==> config.mk <==
export PLATFORM = ihp-sg13g2
export DESIGN_NAME = cond_ex_stage
export DESIGN_NICKNAME = d
export VERILOG_FILES = /design/src/rtl/cpu_pkg.sv /design/src/rtl/cond_check.sv /design/src/rtl/cond_ex_stage.sv
export SDC_FILE = /design/constraint.sdc
export NUM_CORES = 1
export LEC_CHECK = 0
export BUFFER_PORTS_ARGS = -buffer_cell sg13g2_buf_4
export CORE_MARGIN = 22
export CORE_UTILIZATION = 47
export DETAILED_ROUTE_END_ITERATION = 8
export GPL_ROUTABILITY_DRIVEN = 0
export GPL_TIMING_DRIVEN = 0
export PLACE_DENSITY = 0.81
export SYNTH_ARGS = -nofsm -noshare
export SYNTH_HDL_FRONTEND = slang
export SYNTH_HIERARCHICAL = 1
export SYNTH_SLANG_ARGS = --single-unit
==> constraint.sdc <==
create_clock -name clk -period 1.24 [get_ports clk]
set_input_delay 0.248 -clock clk [delete_from_list [all_inputs] [get_ports clk]]
set_output_delay 0.248 -clock clk [all_outputs]
set_load 0.005 [all_outputs]
==> src/rtl/cpu_pkg.sv <==
// Shared definitions for the execute-stage control slice:
// condition codes, NZCV flag bit indices and common field widths.
package cpu_pkg;

   localparam int ALUCTL_W = 3;
   localparam int RA_W     = 4;

   localparam logic [3:0] COND_EQ = 4'b0000;
   localparam logic [3:0] COND_NE = 4'b0001;
   localparam logic [3:0] COND_CS = 4'b0010;
   localparam logic [3:0] COND_CC = 4'b0011;
   localparam logic [3:0] COND_MI = 4'b0100;
   localparam logic [3:0] COND_PL = 4'b0101;
   localparam logic [3:0] COND_VS = 4'b0110;
   localparam logic [3:0] COND_VC = 4'b0111;
   localparam logic [3:0] COND_HI = 4'b1000;
   localparam logic [3:0] COND_LS = 4'b1001;
   localparam logic [3:0] COND_GE = 4'b1010;
   localparam logic [3:0] COND_LT = 4'b1011;
   localparam logic [3:0] COND_GT = 4'b1100;
   localparam logic [3:0] COND_LE = 4'b1101;
   localparam logic [3:0] COND_AL = 4'b1110;
   localparam logic [3:0] COND_NV = 4'b1111;

   localparam int FLAG_N = 3;
   localparam int FLAG_Z = 2;
   localparam int FLAG_C = 1;
   localparam int FLAG_V = 0;

endpackage

==> src/rtl/cond_check.sv <==
// Combinational condition evaluator.
// Ports: CondE (condition field), Flags ({N,Z,C,V}) -> CondPass.
module cond_check
   import cpu_pkg::*;
(
   input  logic [3:0] CondE,
   input  logic [3:0] Flags,
   output logic       CondPass
);

   logic n, z, c, v;

   assign n = Flags[FLAG_N];
   assign z = Flags[FLAG_Z];
   assign c = Flags[FLAG_C];
   assign v = Flags[FLAG_V];

   always_comb begin
      CondPass = 1'b0;
      unique case (CondE)
         COND_EQ: CondPass = z;
         COND_NE: CondPass = ~z;
         COND_CS: CondPass = c;
         COND_CC: CondPass = ~c;
         COND_MI: CondPass = n;
         COND_PL: CondPass = ~n;
         COND_VS: CondPass = v;
         COND_VC: CondPass = ~v;
         COND_HI: CondPass = c & ~z;
         COND_LS: CondPass = ~c | z;
         COND_GE: CondPass = (n == v);
         COND_LT: CondPass = (n != v);
         COND_GT: CondPass = ~z & (n == v);
         COND_LE: CondPass = z | (n != v);
         COND_AL: CondPass = 1'b1;
         COND_NV: CondPass = 1'b0;
      endcase
   end

endmodule

==> src/rtl/cond_ex_stage.sv <==
// Execute-stage control: D->E control register, NZCV flag register,
// condition gating of register/memory/PC/flag writes.
// Inputs: clk, reset, StallE, FlushE, decoder D-stage controls, ALUFlagsE.
// Outputs: registered E controls, gated writes, FlagsE, and SquashCntE
// when COND_SQUASH_CNT_EN is defined (count of condition-failed slots).
module cond_ex_stage
   import cpu_pkg::*;
#(
   parameter int COND_W   = 4,
   parameter int ALUCTL_W = cpu_pkg::ALUCTL_W,
   parameter int RA_W     = cpu_pkg::RA_W,
   parameter int CNT_W    = 16
) (
   input  logic                clk,
   input  logic                reset,
   input  logic                StallE,
   input  logic                FlushE,
   input  logic                ValidD,
   input  logic [COND_W-1:0]   CondD,
   input  logic                PCSD,
   input  logic                RegWD,
   input  logic                MemWD,
   input  logic                MemtoRegD,
   input  logic                ALUSrcD,
   input  logic                BranchD,
   input  logic                NoWriteD,
   input  logic [1:0]          FlagWD,
   input  logic [ALUCTL_W-1:0] ALUControlD,
   input  logic [RA_W-1:0]     WA3D,
   input  logic [3:0]          ALUFlagsE,
   output logic [ALUCTL_W-1:0] ALUControlE,
   output logic                ALUSrcE,
   output logic                MemtoRegE,
   output logic [RA_W-1:0]     WA3E,
   output logic                CondExE,
   output logic                RegWriteE,
   output logic                MemWriteE,
   output logic                PCSrcE,
   output logic                BranchTakenE,
`ifdef COND_SQUASH_CNT_EN
   output logic [CNT_W-1:0]    SquashCntE,
`endif
   output logic [3:0]          FlagsE
);

   typedef struct packed {
      logic                valid;
      logic [COND_W-1:0]   cond;
      logic                pcs;
      logic                regw;
      logic                memw;
      logic                mtr;
      logic                alusrc;
      logic                br;
      logic                nw;
      logic [1:0]          fw;
      logic [ALUCTL_W-1:0] aluctl;
      logic [RA_W-1:0]     wa3;
   } e_t;

   localparam e_t BUBBLE = '{cond: COND_W'(COND_AL), default: '0};

   e_t         e_q, e_d, d_in;
   logic [3:0] flags_q, flags_d;
   logic       pass;

   assign d_in = '{
      valid:  ValidD,
      cond:   CondD,
      pcs:    PCSD,
      regw:   RegWD,
      memw:   MemWD,
      mtr:    MemtoRegD,
      alusrc: ALUSrcD,
      br:     BranchD,
      nw:     NoWriteD,
      fw:     FlagWD,
      aluctl: ALUControlD,
      wa3:    WA3D
   };

   always_comb begin
      e_d = e_q;
      if (FlushE)
         e_d = BUBBLE;
      else if (!StallE)
         e_d = d_in;
   end

   cond_check u_cond_check (
      .CondE    (e_q.cond[3:0]),
      .Flags    (flags_q),
      .CondPass (pass)
   );

   assign CondExE      = pass & e_q.valid;
   assign RegWriteE    = e_q.regw & CondExE & ~e_q.nw;
   assign MemWriteE    = e_q.memw & CondExE;
   assign PCSrcE       = e_q.pcs & CondExE;
   assign BranchTakenE = e_q.br & CondExE;
   assign ALUControlE  = e_q.aluctl;
   assign ALUSrcE      = e_q.alusrc;
   assign MemtoRegE    = e_q.mtr;
   assign WA3E         = e_q.wa3;
   assign FlagsE       = flags_q;

   // Gating by ~StallE keeps a held instruction from writing flags
   // more than once; it writes only on its release edge.
   always_comb begin
      flags_d = flags_q;
      if (!StallE && CondExE) begin
         if (e_q.fw[1]) begin
            flags_d[FLAG_N] = ALUFlagsE[FLAG_N];
            flags_d[FLAG_Z] = ALUFlagsE[FLAG_Z];
         end
         if (e_q.fw[0]) begin
            flags_d[FLAG_C] = ALUFlagsE[FLAG_C];
            flags_d[FLAG_V] = ALUFlagsE[FLAG_V];
         end
      end
   end

   always_ff @(posedge clk) begin
      if (reset) begin
         e_q     <= BUBBLE;
         flags_q <= '0;
      end else begin
         e_q     <= e_d;
         flags_q <= flags_d;
      end
   end

`ifdef COND_SQUASH_CNT_EN
   logic [CNT_W-1:0] sq_q, sq_d;
   logic             sq_inc;

   assign sq_inc = e_q.valid & ~CondExE & ~StallE & ~FlushE;

   always_comb begin
      sq_d = sq_q;
      if (sq_inc && (sq_q != '1))
         sq_d = sq_q + 1'b1;
   end

   always_ff @(posedge clk) begin
      if (reset)
         sq_q <= '0;
      else
         sq_q <= sq_d;
   end

   assign SquashCntE = sq_q;
`endif

endmodule
* After elaboration in Yosys (flattened, before gate mapping)
Index checks and enable logic that the tools add are counted.
** Cells by class
- Eq/ne operators :: 17
- Multiplexer cells :: 1
- Bitwise gates (word level) :: 15
- Reductions and logical operators :: 6
** Operators by type and width (count)
- $eq 4x4->1 const B :: 8
- $eq 4x3->1 const B :: 4
- $pmux 1 s16 :: 1
- $and 1x1->1 :: 8
- $eq 4x2->1 const B :: 2
- $not 1->1 :: 5
- $eq 4x1->1 const B :: 1
- $logic_not 4->1 :: 1
- $reduce_and 2->1 :: 2
- $or 1x1->1 :: 2
- $reduce_or 2->1 :: 1
- $eq 1x1->1 :: 1
- $logic_and 1x1->1 :: 1
- $logic_not 1->1 :: 1
- $ne 1x1->1 :: 1
** Word-level totals
- Bits in registers :: 25
- Input bits :: 29
- Output and inout port bits :: 18
- Word-level logic and storage cells :: 53

* Longest topological paths before layout
Gate-level depths: netlist (run 1).
- Depth after elaboration :: 6
- Mapped depth :: 9
- Depth with buffers taken out :: 8

* By module
Netlist (run 1), hierarchy kept.
** Modules (own cells, without submodules)
- cond_ex_stage :: instances 1, cells each 129, area an instance 2273.4 µm², sequential area each 1224.7 µm²
- cond_check :: instances 1, cells each 25, area an instance 301.2 µm², sequential area each 0.0 µm²

* Least setup slack after synthesis (run 1)
OpenSTA, ideal clock, no wires.
- Path kind :: register -> output
- Start :: register flags_q[0] (netlist: FlagsE[0])
- End :: output port BranchTakenE
- Data arrival time :: 1.035 ns
- Required time :: 0.992 ns
- Path slack :: -0.043 ns
- Cell stages (with the launch flop) :: 9
- Buffers on the path :: 0
- Cells stage by stage :: dfrbpq_1 xor2_1 mux2_2 o21ai_1 o21ai_1 o21ai_1 nand2_1 inv_1 and2_1
** Between the ends
- Longest elaborated chain between the ends :: 5
- Elaborated cells on any way between the ends :: 8
- Those cells by class :: 2 x eq/ne; 1 x mux; 5 x bitwise
** RTL lines
- start: declaration :: line cond_ex_stage.sv:64 : logic [3:0] flags_q, flags_d;
- start signal: assignment :: line cond_ex_stage.sv:129 : flags_q <= flags_d;
- $ne 1x1->1 / $eq 1x1->1 (equally long branches)
- $or 1x1->1 / $and 1x1->1 (equally long branches) :: line cond_check.sv:34, cond_check.sv:33
- $pmux 1 s16 * :: line cond_check.sv:20 : unique case (CondE)
- via pass :: line cond_ex_stage.sv:65 : logic pass;
- $and 1x1->1 * :: line cond_ex_stage.sv:96 : assign CondExE = pass & e_q.valid;
- via CondExE :: line cond_ex_stage.sv:35 : output logic CondExE,
- $and 1x1->1 * :: line cond_ex_stage.sv:100 : assign BranchTakenE = e_q.br & CondExE;
- end: declaration :: line cond_ex_stage.sv:39 : output logic BranchTakenE,
Mark *: on every way through the listed nets, which the timed path passes. The rest lies on a longest branch.

* Worst setup path in the final report (run 1)
- Start :: register flags_q[3] (netlist: FlagsE[3])
- End :: output port MemWriteE
** Between the ends
- Longest elaborated chain between the ends :: 5
- Elaborated cells on any way between the ends :: 8
- Those cells by class :: 2 x eq/ne; 1 x mux; 5 x bitwise
** RTL lines
- $ne 1x1->1 / $eq 1x1->1 (equally long branches)
- $or 1x1->1 / $and 1x1->1 (equally long branches) :: line cond_check.sv:34, cond_check.sv:33
- $pmux 1 s16 * :: line cond_check.sv:20
- via pass :: line cond_ex_stage.sv:65
- $and 1x1->1 * :: line cond_ex_stage.sv:96
- $and 1x1->1 * :: line cond_ex_stage.sv:98 : assign MemWriteE = e_q.memw & CondExE;
- end: declaration :: line cond_ex_stage.sv:37 : output logic MemWriteE,
Marked as above.

==> flow_summary.json, run 1 <==
{
  "holdWs_ps": 222,
  "ys_top_cells_by_count": "dfrbpq_1 (25), nand2_1 (24), nand2b_1 (21)",
  "max_stage_delay_ps": 200,
  "wl_um": 4930,
  "dieArea_um2": 13900,
  "clock-sinks": 25,
  "grt_pass1_wl_um": 7810,
  "hold_class": "input pin to register",
  "drive_above_1_share_pct": 32.0,
  "taps": 0,
  "yosysSeqAreaShare_pct": 47.6,
  "metal2_length_um": 2900,
  "portBuffers": 44,
  "period_needed_ps": 1530,
  "internal-power_w": 0.00136,
  "ff2ff_path_depth": 9,
  "antenna_found_initial": 0,
  "core-area_um2": 5310,
  "p_leak_nw": 131,
  "place_ws_ps": -353,
  "crit_top_cell": "o21ai_1",
  "num-fill-cells": 283,
  "crit_cells": 9,
  "drcViolationCount": 0,
  "grt_max_degree": 9,
  "cts_buffer_depth": 2,
  "switching_power_w": 0.000259,
  "period_share_pct": 124,
  "metal3_wirelength_um": 2010,
  "switching_share_pct": 15.9,
  "placementRows": 19,
  "metal4_length_um": 19,
  "ys_warn_count": 4,
  "cts_buffers": 5,
  "yosysMostFrequentCell": "dfrbpq_1",
  "final_antenna_net_count": 0,
  "clock.fmax_mhz": 652,
  "synth_top_area_share_pct": 47.6,
  "critPathBufInv": 2,
  "ys_top_cells_by_area": "dfrbpq_1 (48%), nand2b_1 (7.4%), nand2_1 (6.8%)",
  "hpwl_um": 3980,
  "ys.flop_type": "dfrbpq_1",
  "worst_pin_slew_ps": 210,
  "die_x_um": 118,
  "clk_pin_slew_ps": 50,
  "vias": 1126,
  "crit_slowest_cell": "dfrbpq_2",
  "routedWlPerCell_um": 20.2,
  "utilization_pct": 67.5,
  "postSynthCellCount": 154,
  "worstSetupStartpointType": "register",
  "min_path_cells": 3,
  "slew_violations": 0,
  "cellPowerDensity_nw_per_um2": 453,
  "pwr-share-clk_pct": 20.7,
  "skew_ps": 2.61,
  "synth-seq-cells": 25,
  "endpoint_kind": "primary output",
  "seq_area_um2": 1230,
  "cp_max_fo": 4,
  "ys_types": 25,
  "final.setup.worst_slack_ps": -294,
  "ir_drop_mv": 3.75,
  "maxCapViolCount": 0,
  "status": "finished, violations left",
  "grt_usage_pct": 5.24,
  "relSlewSlack_pct": 91.6,
  "grt_overflow": 0,
  "power.share.sequential_pct": 68.5,
  "diodes": 0,
  "syn_area_per_cell_um2": 16.7,
  "crit_chain": "xor2_1 -> mux2_2 -> o21ai_1 -> o21ai_1 -> o21ai_1 -> nand2_2 -> inv_2 -> and2_1 -> buf_8",
  "cts_tree": "built",
  "area_delta_synth_final_pct": 39.3,
  "arrival_ps": 1290,
  "worstPathRequired_ps": 990,
  "via_per_inst": 4.61,
  "path_class": "register to primary output",
  "rsz0062_at_grt": "true",
  "drv_fanout": 0,
  "violations": "setup timing",
  "pin_count": 47,
  "htree_levels": 2,
  "firstDrtPassIters": 4,
  "power_frac_comb_pct": 10.8,
  "crit_family": "compound AO/OA/AOI/OAI gates",
  "grt_pass1_vias": 1225,
  "post-synth-top-area-cell": "dfrbpq_1",
  "multi_input_area_um2": 1080,
  "finalHoldViolCount": 0,
  "clk_latency_ps": 200,
  "first_iter_violations": 81,
  "initial_core_util_pct": 48.5,
  "syn_area_um2": 2570,
  "finish.net_count": 272,
  "cts_root_buffer": "buf_4",
  "die_h_um": 118,
  "finalSetupViolations": 9
}
## kinds of logic after synthesis
kind of cell / share of synthesized area, %
muxes: 4.30
buffers and inverters: 10.8
xor gates and xnor gates: 2.82
other: 0.282
DFF: 47.6
AOI/OAI and AO/OA: 11.0
and+or+nand+nor: 23.3
## cell type report
| type | count | area share, % |
|---|---|---|
| clock inverters | 3 | 0.455 |
| tie cells | 25 | 5.06 |
| multi-input cells | 105 | 30.0 |
| plain buffers | 15 | 5.41 |
| inverters | 7 | 1.11 |
| flip-flops and latches | 25 | 34.3 |
| repair buffers | 59 | 21.6 |
| clock buffers | 5 | 2.02 |
## metrics by stage
step	total power [W]	area [um2]	TNS [ps]	std cells
2_1_floorplan	0.00122	2750	0	178
3_3_place_gp	0.00129	3390	-1270	222
3_5_place_dp	0.00130	3450	-4070	230
4_1_cts	0.00163	3580	-2140	243
5_1_grt	0.00169	3590	-3210	244
6_report	0.00162	3590	-2010	244
## power by group through the flow
stage	sequential, W	clock (W)	combinational [W]
CTS	0.00111	0.000347	0.000176
floorplan	0.00112	0	0.0000994
finish	0.00111	0.000336	0.000175
global route	0.00111	0.000382	0.000194
detailed placement	0.00113	0	0.000175
global placement	0.00112	0	0.000167
## state kept, by name, indices dropped and copies added (netlist names)
name,count
MemtoRegE,1
WA3E,4
e_q,12
FlagsE,4
ALUControlE,3
ALUSrcE,1
## placed cells by master, fill, tap and decap left out, types with 4 or more instances in the layout
| cell | count |
|---|---|
| nand2_1 | 23 |
| buf_8 | 4 |
| nor2_1 | 4 |
| dfrbpq_1 | 22 |
| buf_2 | 5 |
| a21oi_2 | 10 |
| a21oi_1 | 8 |
| nor2b_1 | 8 |
| and2_1 | 5 |
| o21ai_1 | 4 |
| inv_1 | 9 |
| nand2b_1 | 21 |
| buf_1 | 20 |
| tiehi | 25 |
| mux2_1 | 5 |
| buf_4 | 49 |
| xnor2_1 | 4 |
## timing repair
item,in CTS,in global routing
hold buffers,0,0
setup endpoints to repair,9,13
setup buffers,6,1
pin swaps,7,3
gates resized for setup,8,1
## path summary, 6_finish.rpt
path / to / startpoint / slack [ps]
max reg2reg: FlagsE[0]$_SDFFE_PP0P_ / FlagsE[3]$_SDFFE_PP0P_ / -170
min: e_q[16]$_SDFFE_PP0N_ / CondD[0] / 220
min reg2reg: e_q[14]$_SDFFE_PP0N_ / e_q[14]$_SDFFE_PP0N_ / 300
max: MemWriteE / FlagsE[3]$_SDFFE_PP0P_ / -290
## layer usage
| layer | global-route usage (%) | share of wire (%) |
|---|---|---|
| Metal2 | 14.6 | 59 |
| Metal4 | 0 | 0.39 |
| Metal3 | 7.31 | 41 |
| Metal5 | 0 | 0 |
## worst min-delay path, stage by stage
cell and delay, ps:
buf_4 60, nand2b_1 40, a21oi_1 50
(Power assumes the default switching activity.)
==> run 2, diff against run 1 <==
--- a/config.mk
+++ b/config.mk
@@ -7,11 +7,11 @@
 export LEC_CHECK = 0
 export BUFFER_PORTS_ARGS = -buffer_cell sg13g2_buf_4
 export CORE_MARGIN = 22
-export CORE_UTILIZATION = 47
+export CORE_UTILIZATION = 50
 export DETAILED_ROUTE_END_ITERATION = 8
 export GPL_ROUTABILITY_DRIVEN = 0
 export GPL_TIMING_DRIVEN = 0
-export PLACE_DENSITY = 0.81
+export PLACE_DENSITY = 0.82
 export SYNTH_ARGS = -nofsm -noshare
 export SYNTH_HDL_FRONTEND = slang
 export SYNTH_HIERARCHICAL = 1
==> constraint.sdc (replaced) <==
create_clock -name clk -period 1.7 [get_ports clk]
set_input_delay 0.34 -clock clk [delete_from_list [all_inputs] [get_ports clk]]
set_output_delay 0.34 -clock clk [all_outputs]
set_load 0.005 [all_outputs]
==> run 2 against run 1 <==
The run now ends clean. Clock skew decreased by 1.7 ps. Sequential power fell by 27%. Hold slack better by 80 ps. Sequential cell count unchanged. Worst setup slack better by 310 ps. Design area rose by 1.4%.
==> flow_summary.json, run 2 (same netlist as run 1, synthesis figures left out) <==
{
  "status": "complete, no violations",
  "clk_pin_slew_ps": 50,
  "routedWlPerCell_um": 21.1,
  "final_cell_count_no_fill": 246,
  "grt_overflow": 0,
  "grt_max_degree": 9,
  "hpwl_um": 4250,
  "dp.cells": 230,
  "taps": 0,
  "clock-sinks": 25,
  "switching_power_w": 0.000191,
  "area_delta_synth_final_pct": 41.2,
  "cellPowerDensity_nw_per_um2": 327,
  "cts_buffers": 5,
  "antenna_found_initial": 0,
  "skew_ps": 0.951,
  "worstPathRequired_ps": 1360,
  "htree_levels": 2,
  "largest_reg_flops": 12,
  "postCtsHoldBufs": 0,
  "power.share.sequential_pct": 68.2,
  "internal-power_w": 0.000998,
  "finalPower_w": 0.00119,
  "grt_pass1_wl_um": 8220,
  "slew_violations": 0,
  "final_common_cell": "buf_4",
  "finalSetupViolations": 0,
  "period_share_pct": 99.3,
  "first_iter_violations": 114,
  "regMostFlops": "e_q",
  "ir_drop_mv": 2.52,
  "initial_core_util_pct": 52.9,
  "finalHoldViolCount": 0,
  "period_needed_ps": 1690,
  "arrival_ps": 1350,
  "cp_max_fo": 4,
  "pin_count": 47,
  "cts_buffer_depth": 2,
  "clock.fmax_mhz": 592,
  "dieArea_um2": 13400,
  "worstSetupStartpointType": "register",
  "core-area_um2": 4870,
  "vias": 1204,
  "cts_root_buffer": "buf_4",
  "hold_class": "register to register",
  "cts_tree": "built",
  "worst_pin_slew_ps": 250,
  "firstDrtPassIters": 4,
  "die_h_um": 116,
  "portBuffers": 44,
  "drive_above_1_share_pct": 32.9,
  "maxCapViolCount": 0,
  "p_leak_nw": 105,
  "mostFrequentLayoutCells": "buf_4 (50), tiehi (25), nand2_1 (23)",
  "num-fill-cells": 224,
  "drv_fanout": 0,
  "rsz0062_at_grt": "true",
  "grt_usage_pct": 5.64,
  "wl_um": 5190,
  "finish.net_count": 274,
  "relSlewSlack_pct": 90.0,
  "endpoint_kind": "primary output",
  "final_antenna_net_count": 0,
  "clk_latency_ps": 200,
  "grt_pass1_vias": 1247,
  "path_class": "register to primary output",
  "placementRows": 18,
  "die_x_um": 116,
  "pwr-share-clk_pct": 20.5,
  "drcViolationCount": 0,
  "switching_share_pct": 16.1,
  "diodes": 0,
  "via_per_inst": 4.89,
  "power_frac_comb_pct": 11.3
}
[run 2: power by group through the flow]
stage	combinational, W	sequential (W)	clock [W]
5_1_grt	0.000147	0.000811	0.000275
6_report	0.000134	0.000811	0.000244
2_1_floorplan	0.0000720	0.000819	0
3_5_place_dp	0.000128	0.000821	0
4_1_cts	0.000131	0.000810	0.000251
3_3_place_gp	0.000121	0.000820	0
[run 2: per-layer routing]
metal | GRT usage [%] | up-vias | wire length (um)
Metal2 | 16.8 | 516 | 3230
Metal1 | - | 663 | -
Metal4 | 0.105 | 0 | 84
Metal5 | 0 | - | 0
Metal3 | 6.97 | 25 | 1870
[run 2: per-stage QoR]
stage               hold slack (ps)  worst slack [ps]  setup TNS, ps  util [%]  cell area, um2
floorplan                       266               325              0         -            2750
global placement                278               114              0      69.6            3390
detailed placement              288             -3.18          -3.18      70.8            3450
CTS                             301              25.2              0      73.3            3570
global route                    298             -95.3           -408      74.7            3630
finish                          302              11.1              0      74.7            3630
[run 2: worst max-delay path, cell delays in order (launching register included)]
cell and delay, ps:
dfrbpq_2 220, xor2_1 150, mux2_1 150, nor2_2 40, xnor2_1 110, o21ai_1 130
nand2_2 110, inv_2 60, and2_1 100, buf_4 90
[run 2: path summary, 6_finish.rpt]
| path | from | endpoint | slack [ps] | depth (start not counted) |
|---|---|---|---|---|
| max reg2reg | FlagsE[3]$_SDFFE_PP0P_ | FlagsE[2]$_SDFFE_PP0P_ | 200 | 10 |
| max | FlagsE[3]$_SDFFE_PP0P_ | PCSrcE | 10 | 9 |
| min | ALUControlE[1]$_SDFFE_PP0N_ | ALUControlE[1]$_SDFFE_PP0N_ | 300 | 2 |
| min reg2reg | ALUControlE[1]$_SDFFE_PP0N_ | ALUControlE[1]$_SDFFE_PP0N_ | 300 | 2 |
[run 2: layout make-up]
| class | count | area, um2 | share of cell area (%) |
|---|---|---|---|
| flip-flops and latches | 25 | 1230 | 33.9 |
| repair buffers | 60 | 771 | 21.2 |
| multi-input cells | 105 | 1080 | 29.7 |
| clock inverters | 3 | 16.3 | 0.449 |
| clock buffers | 5 | 72.6 | 2.00 |
| inverters | 7 | 39.9 | 1.10 |
| plain buffers | 16 | 240 | 6.59 |
| tie cells | 25 | 181 | 4.99 |
[run 2: what timing repair did]
item / 4_1_cts / 5_1_grt
resized for setup: 7 / 5
pin swaps: 3 / 10
setup endpoints to repair: 5 / 5
setup buffers: 2 / 6
